**src/rtl/tdc_measure_ctrl.sv**
```systemverilog
// Batch sequencer for the TDC delay line: clear, launch, settle, capture, accumulate popcount.
// Optional bubble check on captured codes is enabled by defining TDC_CTRL_BUBBLE_CHECK_EN.
module tdc_measure_ctrl #(
    parameter int N_DELAY       = 32,
    parameter int SETTLE_CYCLES = 4,
    parameter int AVG_LOG2      = 2,
    localparam int MW = $clog2(N_DELAY + 1),
    localparam int CW = MW + AVG_LOG2
) (
    input  logic               clk,
    input  logic               rst_n,
    input  logic               req,
    input  logic               abort,
    input  logic [N_DELAY-1:0] tdc_code,
    output logic               tdc_clr,
    output logic               tdc_start,
    output logic               busy,
    output logic               res_valid,
    input  logic               res_ready,
    output logic [CW-1:0]      res_count,
    output logic [MW-1:0]      res_mean,
    output logic               res_err,
    output logic [2:0]         dbg_state
);

    localparam int SW = (SETTLE_CYCLES > 1) ? $clog2(SETTLE_CYCLES) : 1;
    localparam int IW = (AVG_LOG2 > 0) ? AVG_LOG2 : 1;
    localparam logic [IW-1:0] LAST_IDX = IW'((1 << AVG_LOG2) - 1);

    typedef enum logic [2:0] {
        IDLE    = 3'd0,
        CLEAR   = 3'd1,
        LAUNCH  = 3'd2,
        SETTLE  = 3'd3,
        CAPTURE = 3'd4,
        DONE    = 3'd5
    } state_t;

    state_t        state;
    logic [CW-1:0] acc;
    logic [IW-1:0] sample_idx;
    logic [SW-1:0] settle_cnt;
    logic [MW-1:0] pop;

    assign dbg_state = state;
    assign res_count = acc;
    assign res_mean  = acc[CW-1:AVG_LOG2];

    always_comb begin
        pop = '0;
        for (int i = 0; i < N_DELAY; i++) begin
            pop = pop + MW'(tdc_code[i]);
        end
    end

    // Result handshake: res_valid rises on entry to DONE and holds with a stable
    // res_count/res_mean/res_err until the edge where res_valid && res_ready; it is low from then on.
    always_ff @(posedge clk or posedge rst_n) begin
        if (rst_n) begin
            state      <= IDLE;
            acc        <= '0;
            sample_idx <= '0;
            settle_cnt <= '0;
            tdc_clr    <= 1'b0;
            tdc_start  <= 1'b0;
            busy       <= 1'b0;
            res_valid  <= 1'b0;
        end else if (abort && state != IDLE && state != DONE) begin
            // Abort drops the line controls and discards any partial batch, including this capture.
            state      <= IDLE;
            acc        <= '0;
            sample_idx <= '0;
            tdc_clr    <= 1'b0;
            tdc_start  <= 1'b0;
            busy       <= 1'b0;
        end else begin
            case (state)
                IDLE: begin
                    if (req && !abort) begin
                        state      <= CLEAR;
                        acc        <= '0;
                        sample_idx <= '0;
                        tdc_clr    <= 1'b1;
                        busy       <= 1'b1;
                    end
                end
                CLEAR: begin
                    state      <= LAUNCH;
                    tdc_clr    <= 1'b0;
                    tdc_start  <= 1'b1;
                    settle_cnt <= SW'(SETTLE_CYCLES - 1);
                end
                LAUNCH: begin
                    state <= SETTLE;
                end
                SETTLE: begin
                    if (settle_cnt == '0) begin
                        state     <= CAPTURE;
                        tdc_start <= 1'b0;
                    end else begin
                        settle_cnt <= settle_cnt - SW'(1);
                    end
                end
                CAPTURE: begin
                    acc <= acc + CW'(pop);
                    if (sample_idx == LAST_IDX) begin
                        state     <= DONE;
                        res_valid <= 1'b1;
                    end else begin
                        state      <= CLEAR;
                        sample_idx <= sample_idx + IW'(1);
                        tdc_clr    <= 1'b1;
                    end
                end
                DONE: begin
                    if (res_ready) begin
                        state     <= IDLE;
                        res_valid <= 1'b0;
                        busy      <= 1'b0;
                    end
                end
                default: begin
                    state     <= IDLE;
                    tdc_clr   <= 1'b0;
                    tdc_start <= 1'b0;
                    busy      <= 1'b0;
                    res_valid <= 1'b0;
                end
            endcase
        end
    end

`ifdef TDC_CTRL_BUBBLE_CHECK_EN
    logic err;
    logic code_ok;

    // A clean code is a run of ones from bit 0 (or all-zero): adding 1 carries through the whole run.
    assign code_ok = ((tdc_code & (tdc_code + N_DELAY'(1))) == '0);
    assign res_err = err;

    always_ff @(posedge clk or posedge rst_n) begin
        if (rst_n) begin
            err <= 1'b0;
        end else if (abort && state != IDLE && state != DONE) begin
            err <= 1'b0;
        end else if (state == IDLE && req && !abort) begin
            err <= 1'b0;
        end else if (state == CAPTURE && !code_ok) begin
            err <= 1'b1;
        end
    end
`else
    assign res_err = 1'b0;
`endif

endmodule

```
**config.mk**
```make
export PLATFORM = asap7
export DESIGN_NAME = tdc_measure_ctrl
export DESIGN_NICKNAME = d
export VERILOG_FILES = /design/src/rtl/tdc_measure_ctrl.sv
export SDC_FILE = /design/constraint.sdc
export NUM_CORES = 1
export LEC_CHECK = 0
export BUFFER_PORTS_ARGS = -buffer_cell BUFx2_ASAP7_75t_R
export CAP_MARGIN = 0
export CORE_ASPECT_RATIO = 2
export CORE_MARGIN = 1.2
export CORE_UTILIZATION = 45
export CORNER = TC
export DETAILED_ROUTE_END_ITERATION = 8
export PLACE_DENSITY_LB_ADDON = 0.2
export SLEW_MARGIN = 10
export SYNTH_ARGS = -nofsm -noshare
export SYNTH_HDL_FRONTEND = slang
export SYNTH_SLANG_ARGS = --single-unit
```
**constraint.sdc**
```tcl
# times in ps, capacitances in fF
create_clock -name clk -period 720 [get_ports clk]
set_clock_uncertainty 20 [all_clocks]
set_input_delay 108 -clock clk [delete_from_list [all_inputs] [get_ports clk]]
set_output_delay 108 -clock clk [all_outputs]
set_load 0.5 [all_outputs]
```
**asap7_excerpts/config.mk**
```make
# From asap7/config.mk (excerpt)
# The design's config.mk overrides what is set with ?=.
export DONT_USE_CELLS          = *x1p*_ASAP7* *xp*_ASAP7*
export DONT_USE_CELLS          += SDF* ICG*
export IO_PLACER_H             ?= M4
export IO_PLACER_V             ?= M5
export PLACE_DENSITY ?= 0.60
export MIN_ROUTING_LAYER       ?= M2
export MIN_CLK_ROUTING_LAYER   ?= M4
export MAX_ROUTING_LAYER       ?= M7
```
**asap7_excerpts/tech.lef**
```lef
# From asap7/lef/asap7_tech_1x_201209.lef (excerpt)
LAYER M1
  TYPE ROUTING ;
  DIRECTION VERTICAL ;
  PITCH 0.036 ;
  WIDTH 0.018 ;
END M1
LAYER M2
  TYPE ROUTING ;
  DIRECTION HORIZONTAL ;
  WIDTH 0.018 ;
  PITCH 0.045 0.036 ;
END M2
LAYER M3
  TYPE ROUTING ;
  DIRECTION VERTICAL ;
  PITCH 0.036 ;
  WIDTH 0.018 ;
END M3
LAYER M4
  TYPE ROUTING ;
  DIRECTION HORIZONTAL ;
  PITCH 0.048 ;
  WIDTH 0.024 ;
END M4
LAYER M5
  TYPE ROUTING ;
  DIRECTION VERTICAL ;
  PITCH 0.048 ;
  WIDTH 0.024 ;
END M5
LAYER M6
  TYPE ROUTING ;
  DIRECTION HORIZONTAL ;
  PITCH 0.064 ;
  WIDTH 0.032 ;
END M6
LAYER M7
  TYPE ROUTING ;
  DIRECTION VERTICAL ;
  PITCH 0.064 ;
  WIDTH 0.032 ;
  TYPE ROUTING ;
  DIRECTION VERTICAL ;
END M7
# From asap7/lef/asap7sc7p5t_28_R_1x_220121a.lef (excerpt)
SITE asap7sc7p5t
  CLASS CORE ;
  SIZE 0.054 BY 0.270 ;
END asap7sc7p5t
```
**asap7_excerpts/setRC.tcl**
```tcl
# From asap7/setRC.tcl (excerpt)
# Resistance in kohm and capacitance in fF, per um of wire. Final timing uses extracted values instead.
set_layer_rc -layer M2 -resistance 4.62311E-02 -capacitance 1.84542E-01
set_layer_rc -layer M3 -resistance 3.63251E-02 -capacitance 1.53955E-01
set_layer_rc -layer M4 -resistance 2.03083E-02 -capacitance 1.89434E-01
set_layer_rc -layer M5 -resistance 1.93005E-02 -capacitance 1.71593E-01
set_layer_rc -layer M6 -resistance 1.18619E-02 -capacitance 1.76146E-01
set_layer_rc -layer M7 -resistance 1.25311E-02 -capacitance 1.47030E-01
set_wire_rc -signal -resistance 3.23151E-02 -capacitance 1.73323E-01
set_wire_rc -clock -resistance 5.13971E-02 -capacitance 1.44549E-01
```
**asap7_excerpts/cells.lib**
```liberty
/* Parts of the Liberty data used for synthesis and timing (excerpt, values as in the source).
   Cells: for some kinds of gate, the type with the most total area after synthesis of run 1. Some
   cells of the worst setup path after synthesis of run 1 are included. Delay tables are given for
   some arcs of that path. Of an arc's conditions, only those that set its delay on the path are
   kept. Units and nominal conditions, the same in each file, are given once. Everything else is
   left out. */
/* asap7/lib/NLDM/asap7sc7p5t_INVBUF_RVT_TT_nldm_220122.lib.gz */
library (asap7sc7p5t_INVBUF_RVT_TT_nldm_211120) {
  delay_model : table_lookup;
  capacitive_load_unit (1,ff);
  leakage_power_unit : "1pW";
  time_unit : "1ps";
  voltage_unit : "1V";
  nom_temperature : 25;
  nom_voltage : 0.7;
  operating_conditions (PVT_0P7V_25C) {
    process : 1;
    temperature : 25;
    voltage : 0.7;
  }
  cell (INVx1_ASAP7_75t_R) {
    area : 0.04374;
    leakage_power () {
      value : 51.1588;
    }
    pin (Y) {
      direction : output;
      function : "!A";
    }
    pin (A) {
      direction : input;
      capacitance : 0.619928;
      rise_capacitance : 0.619928;
      fall_capacitance : 0.619647;
    }
  }
}
/* asap7/lib/NLDM/asap7sc7p5t_OA_RVT_TT_nldm_211120.lib.gz */
library (asap7sc7p5t_OA_RVT_TT_nldm_211120) {
  lu_table_template (delay_template_7x7_x1) {
    variable_1 : input_net_transition;
    variable_2 : total_output_net_capacitance;
  }
  cell (OAI22x1_ASAP7_75t_R) {
    area : 0.1458;
    pin (Y) {
      direction : output;
      function : "(!A1 * !A2) + (!B1 * !B2)";
      timing () {
        related_pin : "B1";
        timing_sense : negative_unate;
        timing_type : combinational;
        when : "(A1 * A2 * !B2)";
        cell_rise (delay_template_7x7_x1) {
          index_1 ("5, 10, 20, 40, 80, 160, 320");
          index_2 ("0.72, 1.44, 2.88, 5.76, 11.52, 23.04, 46.08");
          values ( \
            "12.1589, 14.997, 20.6218, 31.7974, 54.1219, 98.6756, 187.822", \
            "13.4976, 16.3431, 21.9972, 33.1611, 55.5217, 100.104, 189.222", \
            "16.0716, 18.9829, 24.6691, 35.9012, 58.2005, 102.816, 191.979", \
            "20.0724, 23.5159, 29.8229, 41.0828, 63.6485, 108.322, 197.21", \
            "25.8012, 30.104, 37.6969, 51.0261, 74.3839, 118.89, 208.129", \
            "33.9399, 39.559, 49.408, 65.8228, 93.3456, 140.7, 230.165", \
            "45.9407, 53.0924, 65.8847, 86.9499, 121.151, 178.092, 272.694" \
          );
        }
      }
    }
    pin (A1) {
      direction : input;
      capacitance : 1.07027;
      rise_capacitance : 1.05422;
      fall_capacitance : 1.07027;
    }
    pin (A2) {
      direction : input;
      capacitance : 1.2082;
      rise_capacitance : 1.2082;
      fall_capacitance : 1.20629;
    }
    pin (B1) {
      direction : input;
      capacitance : 0.978748;
      rise_capacitance : 0.977069;
      fall_capacitance : 0.978748;
    }
    pin (B2) {
      direction : input;
      capacitance : 1.12179;
      rise_capacitance : 1.12179;
      fall_capacitance : 1.1063;
    }
  }
}
/* asap7/lib/NLDM/asap7sc7p5t_SEQ_RVT_TT_nldm_220123.lib */
library (asap7sc7p5t_SEQ_RVT_TT_nldm_220123) {
  cell (DFFASRHQNx1_ASAP7_75t_R) {
    area : 0.37908;
    leakage_power () {
      value : 288.555;
    }
    pin (QN) {
      direction : output;
      function : "IQN";
    }
    pin (CLK) {
      direction : input;
      capacitance : 0.462899;
      rise_capacitance : 0.462899;
      fall_capacitance : 0.461096;
    }
    pin (D) {
      direction : input;
      capacitance : 0.561679;
      rise_capacitance : 0.561679;
      fall_capacitance : 0.558755;
    }
    pin (RESETN) {
      direction : input;
      capacitance : 0.73979;
      rise_capacitance : 0.73979;
      fall_capacitance : 0.737324;
    }
    pin (SETN) {
      direction : input;
      capacitance : 1.07945;
      rise_capacitance : 1.07724;
      fall_capacitance : 1.07945;
    }
    ff (IQN,IQNN) {
      clear : "!SETN";
      clocked_on : "CLK";
      next_state : "!D";
      preset : "!RESETN";
    }
  }
}
/* asap7/lib/NLDM/asap7sc7p5t_SIMPLE_RVT_TT_nldm_211120.lib.gz */
library (asap7sc7p5t_SIMPLE_RVT_TT_nldm_211120) {
  lu_table_template (delay_template_7x7_x1) {
    variable_1 : input_net_transition;
    variable_2 : total_output_net_capacitance;
  }
  cell (FAx1_ASAP7_75t_R) {
    area : 0.20412;
    leakage_power () {
      value : 212.189;
    }
    pin (CON) {
      direction : output;
      function : "(!A * !B) + (!A * !CI) + (!B * !CI)";
    }
    pin (SN) {
      direction : output;
      function : "(A * B * !CI) + (A * !B * CI) + (!A * B * CI) + (!A * !B * !CI)";
    }
    pin (A) {
      direction : input;
      capacitance : 1.82696;
      rise_capacitance : 1.82329;
      fall_capacitance : 1.82696;
    }
    pin (B) {
      direction : input;
      capacitance : 1.99671;
      rise_capacitance : 1.99586;
      fall_capacitance : 1.99671;
    }
    pin (CI) {
      direction : input;
      capacitance : 1.49446;
      rise_capacitance : 1.4923;
      fall_capacitance : 1.49446;
    }
  }
  cell (XNOR2x2_ASAP7_75t_R) {
    area : 0.16038;
    leakage_power () {
      value : 236.537;
    }
    pin (Y) {
      direction : output;
      function : "(A * B) + (!A * !B)";
    }
    pin (A) {
      direction : input;
      capacitance : 0.972655;
      rise_capacitance : 0.968393;
      fall_capacitance : 0.972655;
    }
    pin (B) {
      direction : input;
      capacitance : 0.940348;
      rise_capacitance : 0.940348;
      fall_capacitance : 0.83577;
    }
  }
  cell (XOR2x2_ASAP7_75t_R) {
    area : 0.16038;
    pin (Y) {
      direction : output;
      function : "(A * !B) + (!A * B)";
      timing () {
        related_pin : "B";
        timing_sense : positive_unate;
        timing_type : combinational;
        when : "!A";
        cell_fall (delay_template_7x7_x1) {
          index_1 ("5, 10, 20, 40, 80, 160, 320");
          index_2 ("1.44, 2.88, 5.76, 11.52, 23.04, 46.08, 92.16");
          values ( \
            "26.3163, 29.9413, 35.8471, 46.0976, 65.2589, 102.847, 177.77", \
            "27.651, 31.2675, 37.1848, 47.4353, 66.589, 104.188, 179.11", \
            "30.3008, 33.9203, 39.8273, 50.0869, 69.2423, 106.842, 181.77", \
            "35.2004, 38.8317, 44.7506, 55.0237, 74.188, 111.751, 186.679", \
            "42.8682, 46.6986, 52.813, 63.2617, 82.516, 120.114, 195.041", \
            "54.2925, 58.3857, 64.789, 75.5366, 94.9384, 132.657, 207.524", \
            "70.1534, 74.7262, 81.6988, 92.8974, 112.552, 150.291, 225.404" \
          );
        }
      }
    }
    pin (A) {
      direction : input;
      capacitance : 0.920837;
      rise_capacitance : 0.839147;
      fall_capacitance : 0.920837;
    }
    pin (B) {
      direction : input;
      capacitance : 0.972031;
      rise_capacitance : 0.972031;
      fall_capacitance : 0.964337;
    }
  }
}
```
=== Word-level counts from Yosys, hierarchy flattened ===
Cells that the tools add are included.
W data, S select, Z words.

* Bits of input ports: 37
* Flip-flop bits (word level): 19

* Muxes and demuxes: 27
* Reduce and logical (&&, ||, !) cells: 21
* Equal/unequal tests: 17
* Bitwise operators: 2
* Add/subtract/negate cells: 34

{| class="wikitable"
|+ Operators by type and width
! kind !! count
|-
| $add A6 B1 Y6 || 26
|-
| $pmux W3 S6 || 1
|-
| $mux W8 || 2
|-
| $pmux W8 S2 || 1
|-
| $mux W3 || 5
|-
| $ne A3 B3 Y1 const B || 5
|-
| $reduce_and A3 Y1 || 5
|-
| $pmux W1 S3 || 4
|-
| $reduce_or A4 Y1 || 3
|-
| $add A8 B6 Y8 || 1
|-
| $mux W1 || 8
|-
| $mux W2 || 4
|-
| $pmux W2 S2 || 2
|-
| $add A5 B1 Y6 || 1
|-
| $eq A3 B2 Y1 const B || 2
|-
| $eq A3 B3 Y1 const B || 2
|-
| $ne A2 B1 Y1 const B || 3
|-
| $ne A2 B2 Y1 const B || 3
|-
| $reduce_bool A3 Y1 || 2
|-
| $add A4 B1 Y5 || 1
|-
| $add A3 B1 Y4 || 1
|-
| $reduce_and A2 Y1 || 2
|-
| $reduce_and A4 Y1 || 1
|-
| $add A2 B1 Y3 || 1
|-
| 12 further kinds || 15
|}

=== Depth between registers and ports, before layout ===
Gate-level depths: netlist of run 1.

* Depth in word-level cells: 34
* Mapped depth: 18
* Mapped depth without buffers: 18

=== Least setup slack after synthesis of run 1 ===
OpenSTA, ideal clock, no wires.

* Kind: input -> register
* Start point: in tdc_code[25]
* End point: reg acc[5], in the netlist res_count[5]
* Required time: 672.4 ps
* Data arrival time: 735.6 ps
* Slack: -63.2 ps
* Setup time: 27.6 ps
* Path buffers: 0
* Cell stages on the path: 17
* Cell sequence: INVx1 -> FAx1 -> INVx1 -> FAx1 -> INVx1 -> FAx1 -> INVx1 -> FAx1 -> INVx1 -> FAx1 -> FAx1 -> OA211x2 -> OAI21x1 -> AO22x2 -> AOI211x1 -> XOR2x2 -> OAI22x1

* Word-level cells in the longest chain between the ends: 10

{| class="wikitable"
|+ Ends and longest elaborated chain
! what !! line !! text
|-
| start: declaration || 14 || <nowiki>input logic [N_DELAY-1:0] tdc_code,</nowiki>
|-
| $add A6 B1 Y6 (7 in a row) || 52 || <nowiki>pop = pop + MW'(tdc_code[i]);</nowiki>
|-
| $add A8 B6 Y8 || 105 || <nowiki>acc <= acc + CW'(pop);</nowiki>
|-
| $pmux W8 S2 || 77 || <nowiki>case (state)</nowiki>
|-
| $mux W8 || 68 || <nowiki>end else if (abort && state != IDLE && state != DONE) begin</nowiki>
|-
| end signal: assignment || 105 ||
|-
| end: declaration || 40 || <nowiki>logic [CW-1:0] acc;</nowiki>
|}

Every way passes these cells.
A chain may end at the register's enable or synchronous reset.

=== Worst setup path after layout of run 1 ===
* Start point: in tdc_code[11]
* End point: reg acc[7], in the netlist res_count[7]

* Word-level cells in the longest chain between the ends: 24

{| class="wikitable"
|+ Ends and longest elaborated chain
! what !! line
|-
| $add A6 B1 Y6 (21 in a row) || 52
|-
| $add A8 B6 Y8 || 105
|-
| $pmux W8 S2 || 77
|-
| $mux W8 || 68
|}

Every way passes these cells.

=== Cells and area after synthesis of run 1, for the excerpt's cell types ===
{| class="wikitable"
|+ Instances and area
! cell !! count !! area (µm²)
|-
| DFFASRHQNx1 || 19 || 7.203
|-
| FAx1 || 24 || 4.899
|-
| INVx1 || 65 || 2.843
|-
| XNOR2x2 || 15 || 2.406
|-
| OAI22x1 || 6 || 0.875
|-
| XOR2x2 || 4 || 0.642
|-
| types not in the excerpt (33) || 115 || 11.693
|-
| total || 248 || 30.560
|}

=== Cell delays on the worst setup path before layout of run 1 ===
OpenSTA, ideal clock, no wires.

* Kind: input -> register
* Input arrival: 108.0 ps

{| class="wikitable"
|+ Arcs
! cell !! timing arc !! edges !! input slew (ps) !! output load (fF) !! cell delay (ps) !! arrival at the output (ps)
|-
| INVx1 || A->Y || fall->rise || 0.0 || 2.00 || 10.3 || 118.3
|-
| FAx1 || B->CON || rise->fall || 19.3 || 1.49 || 24.9 || 143.2
|-
| FAx1 || CON->SN || fall->rise || 32.4 || 0.62 || 19.0 || 162.2
|-
| INVx1 || A->Y || rise->fall || 33.6 || 2.00 || 18.8 || 181.0
|-
| FAx1 || B->CON || fall->rise || 21.1 || 1.82 || 34.4 || 215.4
|-
| FAx1 || CON->SN || rise->fall || 55.3 || 0.62 || 19.6 || 235.0
|-
| INVx1 || A->Y || fall->rise || 31.5 || 1.49 || 18.6 || 253.7
|-
| FAx1 || CI->CON || rise->fall || 21.5 || 2.00 || 27.0 || 280.6
|-
| FAx1 || CON->SN || fall->rise || 38.4 || 0.62 || 20.5 || 301.2
|-
| INVx1 || A->Y || rise->fall || 33.6 || 2.00 || 18.8 || 320.0
|-
| FAx1 || B->CON || fall->rise || 21.1 || 2.00 || 35.8 || 355.8
|-
| FAx1 || CON->SN || rise->fall || 54.6 || 0.62 || 19.5 || 375.3
|-
| INVx1 || A->Y || fall->rise || 24.6 || 2.00 || 18.9 || 394.2
|-
| FAx1 || B->CON || rise->fall || 23.4 || 2.00 || 29.1 || 423.3
|-
| FAx1 || CON->SN || fall->rise || 38.8 || 1.49 || 27.3 || 450.6
|-
| FAx1 || CI->SN || rise->fall || 55.0 || 3.48 || 104.4 || 555.0
|-
| OA211x2 || A2->Y || fall->fall || 77.6 || 2.10 || 54.5 || 609.5
|-
| OAI21x1 || A1->Y || fall->rise || 18.1 || 2.09 || 20.0 || 629.4
|-
| AO22x2 || A2->Y || rise->rise || 27.0 || 1.89 || 30.4 || 659.8
|-
| AOI211x1 || A1->Y || rise->fall || 14.8 || 2.62 || 27.8 || 687.6
|-
| XOR2x2 || B->Y || fall->fall || 44.4 || 0.98 || 34.9 || 722.5
|-
| OAI22x1 || B1->Y || fall->rise || 10.9 || 0.56 || 13.1 || 735.6
|}

* Data arrival time: 735.6 ps
* Required time: 672.4 ps
* Slack: -63.2 ps

==> results of run 1 <==
[worst max-delay path, cell delays in order]
cell and delay (ps):
BUFx12f 14, INVx8 6, FAx1 63, FAx1 72
FAx1 65, INVx1 19, FAx1 50, INVx1 21
FAx1 66, FAx1 65, BUFx3 28, OA211x2 34
OAI21x1 18, AO22x2 28, AOI211x1 26, BUFx3 28
AOI21x1 10, AO221x1 21
[flip-flops by register name, summed over array words and instances (netlist names)]
register and count:
dbg_state 3, tdc_clr 1, res_count 8, tdc_start 1, busy 1, res_valid 1, settle_cnt 2, sample_idx 2
[what timing repair did]
item,4_1_cts,5_1_grt
setup buffers,2,3
endpoints found under the hold margin,0,0
gates resized for setup,20,0
pin swaps,6,10
setup endpoints to repair,6,6
[kinds of logic after synthesis]
kind of cell	after synthesis	share of synthesized area (%)
and+or+nand+nor	45	13.5
buffers and inverters	79	13.0
other	2	0.286
AOI/OAI and AO/OA	54	20.7
adders and majority gates	27	17.4
xor gates and xnor gates	22	11.7
DFF	19	23.6
[layout by cell type, fill, tap and decap left out, types with 4 or more instances in the layout]
cell / netlist / routed
OR2x2: 4 / 4
OAI21x1: 6 / 6
OR3x1: 7 / 7
BUFx2: 11 / 52
INVx1: 65 / 57
AO21x1: 13 / 13
OAI22x1: 6 / 6
XOR2x2: 4 / 4
OA21x2: 8 / 8
NOR2x1: 5 / 5
DFFASRHQNx1: 19 / 19
NAND2x1: 10 / 10
XNOR2x2: 15 / 15
BUFx3: 0 / 16
TIEHIx1: 1 / 19
FAx1: 24 / 24
AND2x2: 5 / 5
AND3x1: 8 / 8
AOI21x1: 9 / 9
[metrics by stage]
step	utilization, %	instances
5_1_grt	61.0	414
3_5_place_dp	59.4	408
2_1_floorplan	-	266
4_1_cts	61.0	414
6_report	61.0	414
3_3_place_gp	59.4	408
[final cells by class]
class	instances	area share (%)
Multi-Input combinational cell	148	48.3
Inverter	66	8.87
Timing Repair Buffer	73	15.5
Tap cell	84	6.13
Tie cell	20	2.19
Sequential cell	19	18.0
Clock buffer	4	0.949
[per-layer routing]
metal | vias up | wire length, um | global-route usage (%)
M1 | 858 | - | -
M2 | 1227 | 151 | 10.8
M3 | 102 | 356 | 16.2
M4 | 36 | 41 | 1.54
M5 | 0 | 52 | 4.61
M6 | 0 | 0 | 0
M7 | - | 0 | 0
[worst paths after layout]
kind | from | cells after the start | endpoint | slack, ps
max in group asynchronous | rst_n | 2 | dbg_state[0] | 577
hold / removal | res_valid | 1 | res_valid | 36
setup / recovery | tdc_code[11] | 18 | res_count[7] | -7
setup reg to reg | res_count[0] | 16 | res_count[7] | 68
min in group asynchronous | rst_n | 2 | tdc_clr | 73
hold reg to reg | res_valid | 1 | res_valid | 36
==> metrics.md, run 1 <==
| Metric | Value |
|---|---|
| Post-synthesis cell type count | `39` |
| Post-synthesis sequential area ratio | `23.6%` |
| Fillers | `378` |
| Relative slew slack | `between 40% and 50%` |
| Hold WC Path Type | `flip-flop to flip-flop` |
| Routability Congestion | `0.507` |
| Final Cycle Share | `101%` |
| Tmin final | `727 ps` |
| Status | `finished with violations` |
| Final setup vio count | `2` |
| Kind of critical path | `primary input to flip-flop` |
| Largest net degree at the start of global routing | `20` |
| Layout area overhead | `30.7%` |
| CTS root buffer | `BUFx4` |
| Synth top area share | `approximately a quarter` |
| Hold_ws | `36.4 ps` |
| Antenna-violating nets left | `0` |
| Hold_buf cts | `0` |
| H-tree levels | `1` |
| Sink Count | `19` |
| Synth area leaders | `DFFASRHQNx1, FAx1, INVx1` |
| Final Max Slew Viols | `0` |
| Die Wd | `8.23 um` |
| CP arrival | `743 ps` |
| Setup slack after layout | `-7.06 ps` |
| Worst Tran Pin Value | `172 ps` |
| Synth async-reset ratio | `100%` |
| Share of cells above drive strength 1 | `about two fifths` |
| Area of the multi-input gates | `19.3 um^2` |
| GRT overflow | `0` |
| Cell Area, Synth | `30.6 um^2` |
| Failing checks | `setup timing` |
| Max Clk Rate | `1380 MHz` |
| Synth cell count leaders | `INVx1, FAx1, DFFASRHQNx1` |
| Via/cell ratio | `5.37` |
| WL/cell | `1.45 um` |
| First-pass GRT wire length | `1010 um` |
| Num CTS Buffers | `3` |
| Ys flop type | `DFFASRHQNx1` |
| DRT iter0 DRCs | `56` |
| DP Worst Slack | `-107 ps` |
| DR pass1 iterations | `2` |
| Core outline area | `65.5 um^2` |
| IO Pins | `about 60` |
| Largest area contributor in the netlist | `DFFASRHQNx1` |
| Drt drc | `0` |
| Register area | `around 7.2 um^2` |
| Most frequent cell after synthesis | `INVx1` |
| Full die area | `116 um^2` |
| Die Y | `14.1 um` |
| Flops & latches, synth | `19` |
| Hold Vio Cnt, Final | `0` |
| IO Port Bufs | `57` |
| Ys Warns | `1` |
| CP Launch Type | `primary input` |
| Finished Cell Area | `39.9 um^2` |
| Row cnt | `42` |
| Vias in the first global route | `between 2000 and 2500` |
| Total track usage | `under 10%` |
| WL final | `602 um` |
| Clock tree from TritonCTS | `built` |
| CTS clk-pin slew, worst paths | `21 ps` |
| Ant. Diodes | `0` |
| Crit path capture type | `flip-flop` |
| Post-DP HPWL | `530 um` |
| Worst path required time | `736 ps` |
| Crit-path max FO | `4` |
| Vias | `2223` |
| Synthesized area per cell | `0.123 um^2` |
| RSZ-0062 raised after global routing | `true` |
| Skew-Pair Late Insertion Delay | `53 ps` |
| Setup TNS | `-10.7 ps` |
| DP Area | `slightly below 40 um^2` |
| Initial core utilization | `46.6%` |
| Mapped Cells | `248` |
| Fin nets | `392` |
| Bufs on Longest Clock Path | `2` |
| Max Cap Viol | `0` |
Power of run 1 is not shown: default switching activity piles up to over one toggle a cycle in this logic, so the estimate is an artifact.
==> run 2, diff against run 1 <==
--- a/config.mk
+++ b/config.mk
@@ -9,7 +9,7 @@
 export CAP_MARGIN = 0
 export CORE_ASPECT_RATIO = 2
 export CORE_MARGIN = 1.2
-export CORE_UTILIZATION = 45
+export CORE_UTILIZATION = 50
 export CORNER = TC
 export DETAILED_ROUTE_END_ITERATION = 8
 export PLACE_DENSITY_LB_ADDON = 0.2
==> constraint.sdc (replaced) <==
# times in ps, capacitances in fF
create_clock -name clk -period 610 [get_ports clk]
set_clock_uncertainty 20 [all_clocks]
set_input_delay 91.5 -clock clk [delete_from_list [all_inputs] [get_ports clk]]
set_output_delay 91.5 -clock clk [all_outputs]
set_load 0.5 [all_outputs]
==> metrics.md, run 2 (synthesis gave the netlist of run 1 again) <==
| Metric | Value |
|---|---|
| Status | `finished with violations` |
| Failing checks | `setup timing` |
| Hold WC Path Type | `flip-flop to flip-flop` |
| Hold_ws | `36.7 ps (+0.342 ps)` |
| CP Buf/Inv Count | `6 (unchanged)` |
| Commonest non-fill, non-tap cell in the layout | `INVx1` |
| Total track usage | `7.65% (+0.77 points)` |
| Layout area overhead | `32.3%` |
| CTS clk-pin slew, worst paths | `21 ps (about the same)` |
| Area of the multi-input gates | `19.3 um^2 (unchanged)` |
| H-tree levels | `1 (unchanged)` |
| Max FFs per register | `8 (unchanged)` |
| Relative slew slack | `47.4% (+1.1 points)` |
| Num CTS Buffers | `3 (unchanged)` |
| Number of stages on the worst setup path | `18 (unchanged)` |
| Ant. Diodes | `0 (unchanged)` |
| Row cnt | `40 (-4.8%)` |
| WL final | `613 um (+1.8%)` |
| Sink Count | `19 (unchanged)` |
| Skew-Pair Late Insertion Delay | `52 ps (about the same)` |
| CP arrival | `725 ps (-18 ps)` |
| Most frequent cells in the layout | `INVx1, BUFx2, FAx1` |
| Fin nets | `399 (+1.8%)` |
| Max Clk Rate | `1410 MHz` |
| IO Pins | `59 (unchanged)` |
| Setup TNS | `-525 ps (-514 ps)` |
| Crit-path max FO | `4 (unchanged)` |
| Clock tree from TritonCTS | `built` |
| Flop-to-flop setup slack | `-34 ps (-102 ps)` |
| Kind of critical path | `primary input to flip-flop` |
| Final Max Slew Viols | `0 (unchanged)` |
| Full die area | `107 um^2 (-7.7%)` |
| Final Cycle Share | `116%` |
| GRT overflow | `0 (unchanged)` |
| Max Cap Viol | `0 (unchanged)` |
| Crit path capture type | `flip-flop` |
| DR pass1 iterations | `2 (unchanged)` |
| CP Launch Type | `primary input` |
| Largest net degree at the start of global routing | `20 (unchanged)` |
| R2R Path End | `res_count[7]` |
| Worst path required time | `625 ps (-111 ps)` |
| Delay-heaviest family, CP | `adder cells` |
| Setup slack after layout | `-99.6 ps (-92.5 ps)` |
| Die Wd | `7.93 um (-3.6%)` |
| Routability Congestion | `0.523 (+3.1%)` |
| Final setup vio count | `8 (+6)` |
| Critical Path End | `res_count[7]` |
| RSZ-0062 raised after global routing | `true` |
| Post-DP HPWL | `544 um (+2.6%)` |
| Vias | `2251 (+1.3%)` |
| Drt drc | `0 (unchanged)` |
| WL/cell | `1.47 um (+1.1%)` |
| Hold Vio Cnt, Final | `0 (unchanged)` |
| Vias in the first global route | `2465 (+6.5%)` |
| Cell Chain, Critical Path | `BUFx12f, INVx8, FAx1, FAx1, FAx1, INVx1, FAx1, INVx1, FAx1, FAx1, BUFx3, OA211x2, OAI21x1, AO22x2, AOI211x1, BUFx3, AOI21x1, AO221x1` |
| Initial core utilization | `51.9% (+5.2 points)` |
| DRT iter0 DRCs | `76 (+36%)` |
| Antenna-violating nets left | `0 (unchanged)` |
| IO Port Bufs | `57 (unchanged)` |
| CTS root buffer | `BUFx4` |
| Critical path's largest stage delay | `73 ps (about the same)` |
| Register area | `7.20 um^2 (unchanged)` |
| Worst R2R Path Depth | `16 (unchanged)` |
| CP Launch Point | `tdc_code[11]` |
| Die Y | `13.5 um (-4.3%)` |
| Via/cell ratio | `5.40 (+0.53%)` |
| Tmin final | `710 ps` |
| Reg-to-Reg Start | `res_count[0]` |
| Hold_buf cts | `0 (unchanged)` |
| First-pass GRT wire length | `1040 um (+2.7%)` |
| Share of cells above drive strength 1 | `41.2% (+1.2 points)` |
| Bufs on Longest Clock Path | `2 (unchanged)` |
| Core outline area | `58.9 um^2 (-10%)` |
| Hold Crit Depth | `1 (unchanged)` |
| Most Frequent Cell on Critical Path | `FAx1` |
| CP max-delay cell | `FAx1` |
| Fillers | `323 (-15%)` |
| Worst Tran Pin Value | `168 ps (-3.39 ps)` |
run 2: cell types whose count changed in the layout (fill, tap and decap cells not counted), sizes merged:
| cell | change |
|---|---|
| BUF | +7 |
run 2: layout make-up:
type	instances	area share (%)
clock buffers	4	0.937
repair buffers	80	16.8
tie cells	20	2.16
multi-input cells	148	47.7
inverters	66	8.76
flip-flops and latches	19	17.8
well taps	80	5.77
run 2: through the flow:
stage | setup slack (ps) | utilization (%) | area (um^2) | instances
after global placement | -193 | 66.8 | 39.3 | 410
after floorplan | -128 | - | 32.2 | 266
after detailed placement | -196 | 66.8 | 39.3 | 410
after global routing | -139 | 68.7 | 40.4 | 417
final | -99.6 | 68.7 | 40.4 | 417
after CTS | -110 | 68.4 | 40.3 | 416
run 2: how the worst min path moves through the flow:
stage,from,endpoint,slack [ps]
global placement,res_valid,res_valid,37
floorplan,res_valid,res_valid,35
CTS,res_valid,res_valid,37
detailed placement,res_valid,res_valid,37
global route,res_valid,res_valid,39
finish,res_valid,res_valid,37
run 2: worst reg2reg max path, stage delays in order, from the launching register on:
cell	delay, ps
DFFASRHQNx1	72
FAx1	50
INVx1	21
FAx1	51
INVx1	19
FAx1	54
INVx1	20
FAx1	62
FAx1	64
BUFx3	29
OA211x2	34
OAI21x1	18
AO22x2	29
AOI211x1	26
BUFx3	28
AOI21x1	10
AO221x1	21
run 2: repair_timing:
action,CTS,global route
setup buffers,2,1
endpoints found under the setup margin,8,8
endpoints found under the hold margin,0,0
gates resized for setup,18,1
pin swaps,9,6
run 2: per-layer routing:
layer | global-route usage (%) | wire [um] | vias to the layer above
M5 | 4.49 | 51 | 0
M4 | 2.01 | 47 | 33
M6 | 0 | 0 | 0
M1 | - | - | 872
M2 | 11.5 | 151 | 1243
M3 | 18.5 | 363 | 103
M7 | 0 | 0 | -
Power of run 2 is left out for the same reason.
==> run 3, diff against run 2 <==
--- a/config.mk
+++ b/config.mk
@@ -6,12 +6,12 @@
 export NUM_CORES = 1
 export LEC_CHECK = 0
 export BUFFER_PORTS_ARGS = -buffer_cell BUFx2_ASAP7_75t_R
-export CAP_MARGIN = 0
 export CORE_ASPECT_RATIO = 2
 export CORE_MARGIN = 1.2
 export CORE_UTILIZATION = 50
 export CORNER = TC
 export DETAILED_ROUTE_END_ITERATION = 8
+export GPL_TIMING_DRIVEN = 0
 export PLACE_DENSITY_LB_ADDON = 0.2
 export SLEW_MARGIN = 10
 export SYNTH_ARGS = -nofsm -noshare
==> metrics.md, run 3 (synthesis gave the netlist of run 1 again) <==
| Metric | Value |
|---|---|
| Failing checks | `setup timing` |
| WL final | `618 um (+0.82%)` |
| Fin nets | `398 (-0.25%)` |
| Relative slew slack | `48.5% (+1.0 points)` |
| Kind of critical path | `primary input to flip-flop` |
| Worst Tran Pin Value | `165 ps (-3.28 ps)` |
| Bufs on Longest Clock Path | `2 (unchanged)` |
| Hold WC Path Type | `flip-flop to flip-flop` |
| Row cnt | `40 (unchanged)` |
| Final setup vio count | `7 (-1)` |
| Crit path capture type | `flip-flop` |
| Vias in the first global route | `2387 (-3.2%)` |
| CP max-delay cell | `FAx1` |
| Critical path's largest stage delay | `80 ps (+7 ps)` |
| Final Max Slew Viols | `0 (unchanged)` |
| Skew-Pair Late Insertion Delay | `53 ps (+2 ps)` |
| H-tree levels | `1 (unchanged)` |
| DRT iter0 DRCs | `43 (-43%)` |
| GRT overflow | `0 (unchanged)` |
| Total track usage | `7.37% (-0.28 points)` |
| CP arrival | `731 ps (+6 ps)` |
| Crit-path max FO | `3 (-1)` |
| Ant. Diodes | `0 (unchanged)` |
| Finished Layout Cells | `416 (-0.24%)` |
| Placed cells | `403 (-1.7%)` |
| Layout area overhead | `31.8%` |
| Fillers | `338 (+4.6%)` |
| Max Clk Rate | `1390 MHz (-1.2%)` |
| Final Cycle Share | `118% (+1.4 points)` |
| Hold_buf cts | `0 (unchanged)` |
| CP Buf/Inv Count | `6 (unchanged)` |
| Most Frequent Cell on Critical Path | `FAx1` |
| DR pass1 iterations | `2 (unchanged)` |
| Sink Count | `19 (unchanged)` |
| Full die area | `107 um^2 (unchanged)` |
| IO Port Bufs | `57 (unchanged)` |
| Hold Startpoint | `res_valid` |
| WL/cell | `1.49 um (+1.1%)` |
| Post-DP HPWL | `539 um (-0.92%)` |
| Hold Vio Cnt, Final | `0 (unchanged)` |
| Max Cap Viol | `0 (unchanged)` |
| Cell Chain, Critical Path | `BUFx3, CKINVDCx8, FAx1, INVx1, FAx1, INVx1, FAx1, INVx1, FAx1, INVx1, FAx1, FAx1, OR2x2, OA211x2, OAI21x1, AO22x2, AOI211x1, XOR2x2, OAI22x1` |
| Initial core utilization | `51.9% (unchanged)` |
| Clock tree from TritonCTS | `built` |
| Tmin final | `718 ps (+8.45 ps)` |
| Die Wd | `7.93 um (unchanged)` |
| Largest net degree at the start of global routing | `20 (unchanged)` |
| Vias | `2258 (+0.31%)` |
| CTS root buffer | `BUFx4` |
| First-pass GRT wire length | `1000 um (-3.4%)` |
| Commonest non-fill, non-tap cell in the layout | `BUFx2` |
| RSZ-0062 raised after global routing | `true` |
| CP Launch Type | `primary input` |
| Max FFs per register | `8 (unchanged)` |
| Status | `finished with violations` |
| Drt drc | `0 (unchanged)` |
| Share of cells above drive strength 1 | `41.1% (-0.17 points)` |
| Core outline area | `58.9 um^2 (unchanged)` |
| Num CTS Buffers | `3 (unchanged)` |
| Reg-to-Reg Start | `res_count[0]` |
| Worst path required time | `623 ps (-3 ps)` |
| Most frequent cells in the layout | `BUFx2, INVx1, FAx1` |
| IO Pins | `59 (unchanged)` |
| Antenna-violating nets left | `0 (unchanged)` |
| CP Launch Point | `tdc_code[27]` |
| Delay-heaviest family, CP | `adder cells` |
| Routability Congestion | `0.503 (-3.9%)` |
| Setup slack after layout | `-108 ps (-8.45 ps)` |
| DP Worst Slack | `-213 ps (-17.0 ps)` |
| Die Y | `13.5 um (unchanged)` |
| CTS clk-pin slew, worst paths | `21 ps (about the same)` |
| Via/cell ratio | `5.43 (+0.55%)` |
==> run 3: final timing paths <==
kind / slack [ps] / cells past startpoint / to
max in group asynchronous: 486 / 2 / res_count[0]
setup reg to reg: -50 / 15 / res_count[5]
setup / recovery: -108 / 19 / res_count[5]
min in group asynchronous: 54 / 2 / sample_idx[0]
hold reg to reg: 36 / 1 / res_valid
hold / removal: 36 / 1 / res_valid
==> run 3: through the flow <==
| step | hold WS, ps | area (um^2) | setup TNS [ps] | util, % |
|---|---|---|---|---|
| 6_report | 36.4 | 40.3 | -515 | 68.4 |
| 5_1_grt | 39.2 | 40.3 | -745 | 68.4 |
| 4_1_cts | 36.7 | 39.7 | -750 | 67.5 |
| 3_5_place_dp | 37.2 | 38.7 | -1320 | 65.6 |
| 3_3_place_gp | 37.3 | 38.7 | -1297 | 65.6 |
| 2_1_floorplan | 35.0 | 32.2 | -674 | - |
==> run 3: repair_timing <==
item | CTS | global route
pin swaps | 16 | 21
endpoints found under the setup margin | 8 | 8
resized for setup | 12 | 8
gates cloned | 0 | 0
setup buffers | 5 | 4
==> run 3: area by class of cell <==
| type | instances | area, um^2 | share of cell area [%] |
|---|---|---|---|
| plain buffers | 13 | 1.06 | 2.64 |
| flip-flops and latches | 19 | 7.20 | 17.9 |
| multi-input cells | 148 | 19.3 | 47.9 |
| well taps | 80 | 2.33 | 5.79 |
| tie cells | 20 | 0.875 | 2.17 |
| repair buffers | 66 | 5.57 | 13.8 |
| clock buffers | 4 | 0.379 | 0.941 |
| inverters | 66 | 3.54 | 8.80 |
==> run 3: per-layer routing <==
layer  GRT usage [%]  up-vias  routed length, um
M7                 0        -                  0
M2              10.6     1258                156
M5              4.26        0                 48
M3              18.5       92                375
M4              1.65       38                 38
M6                 0        0                  0
M1                 -      870                  -
Power of run 3 is left out for the same reason.
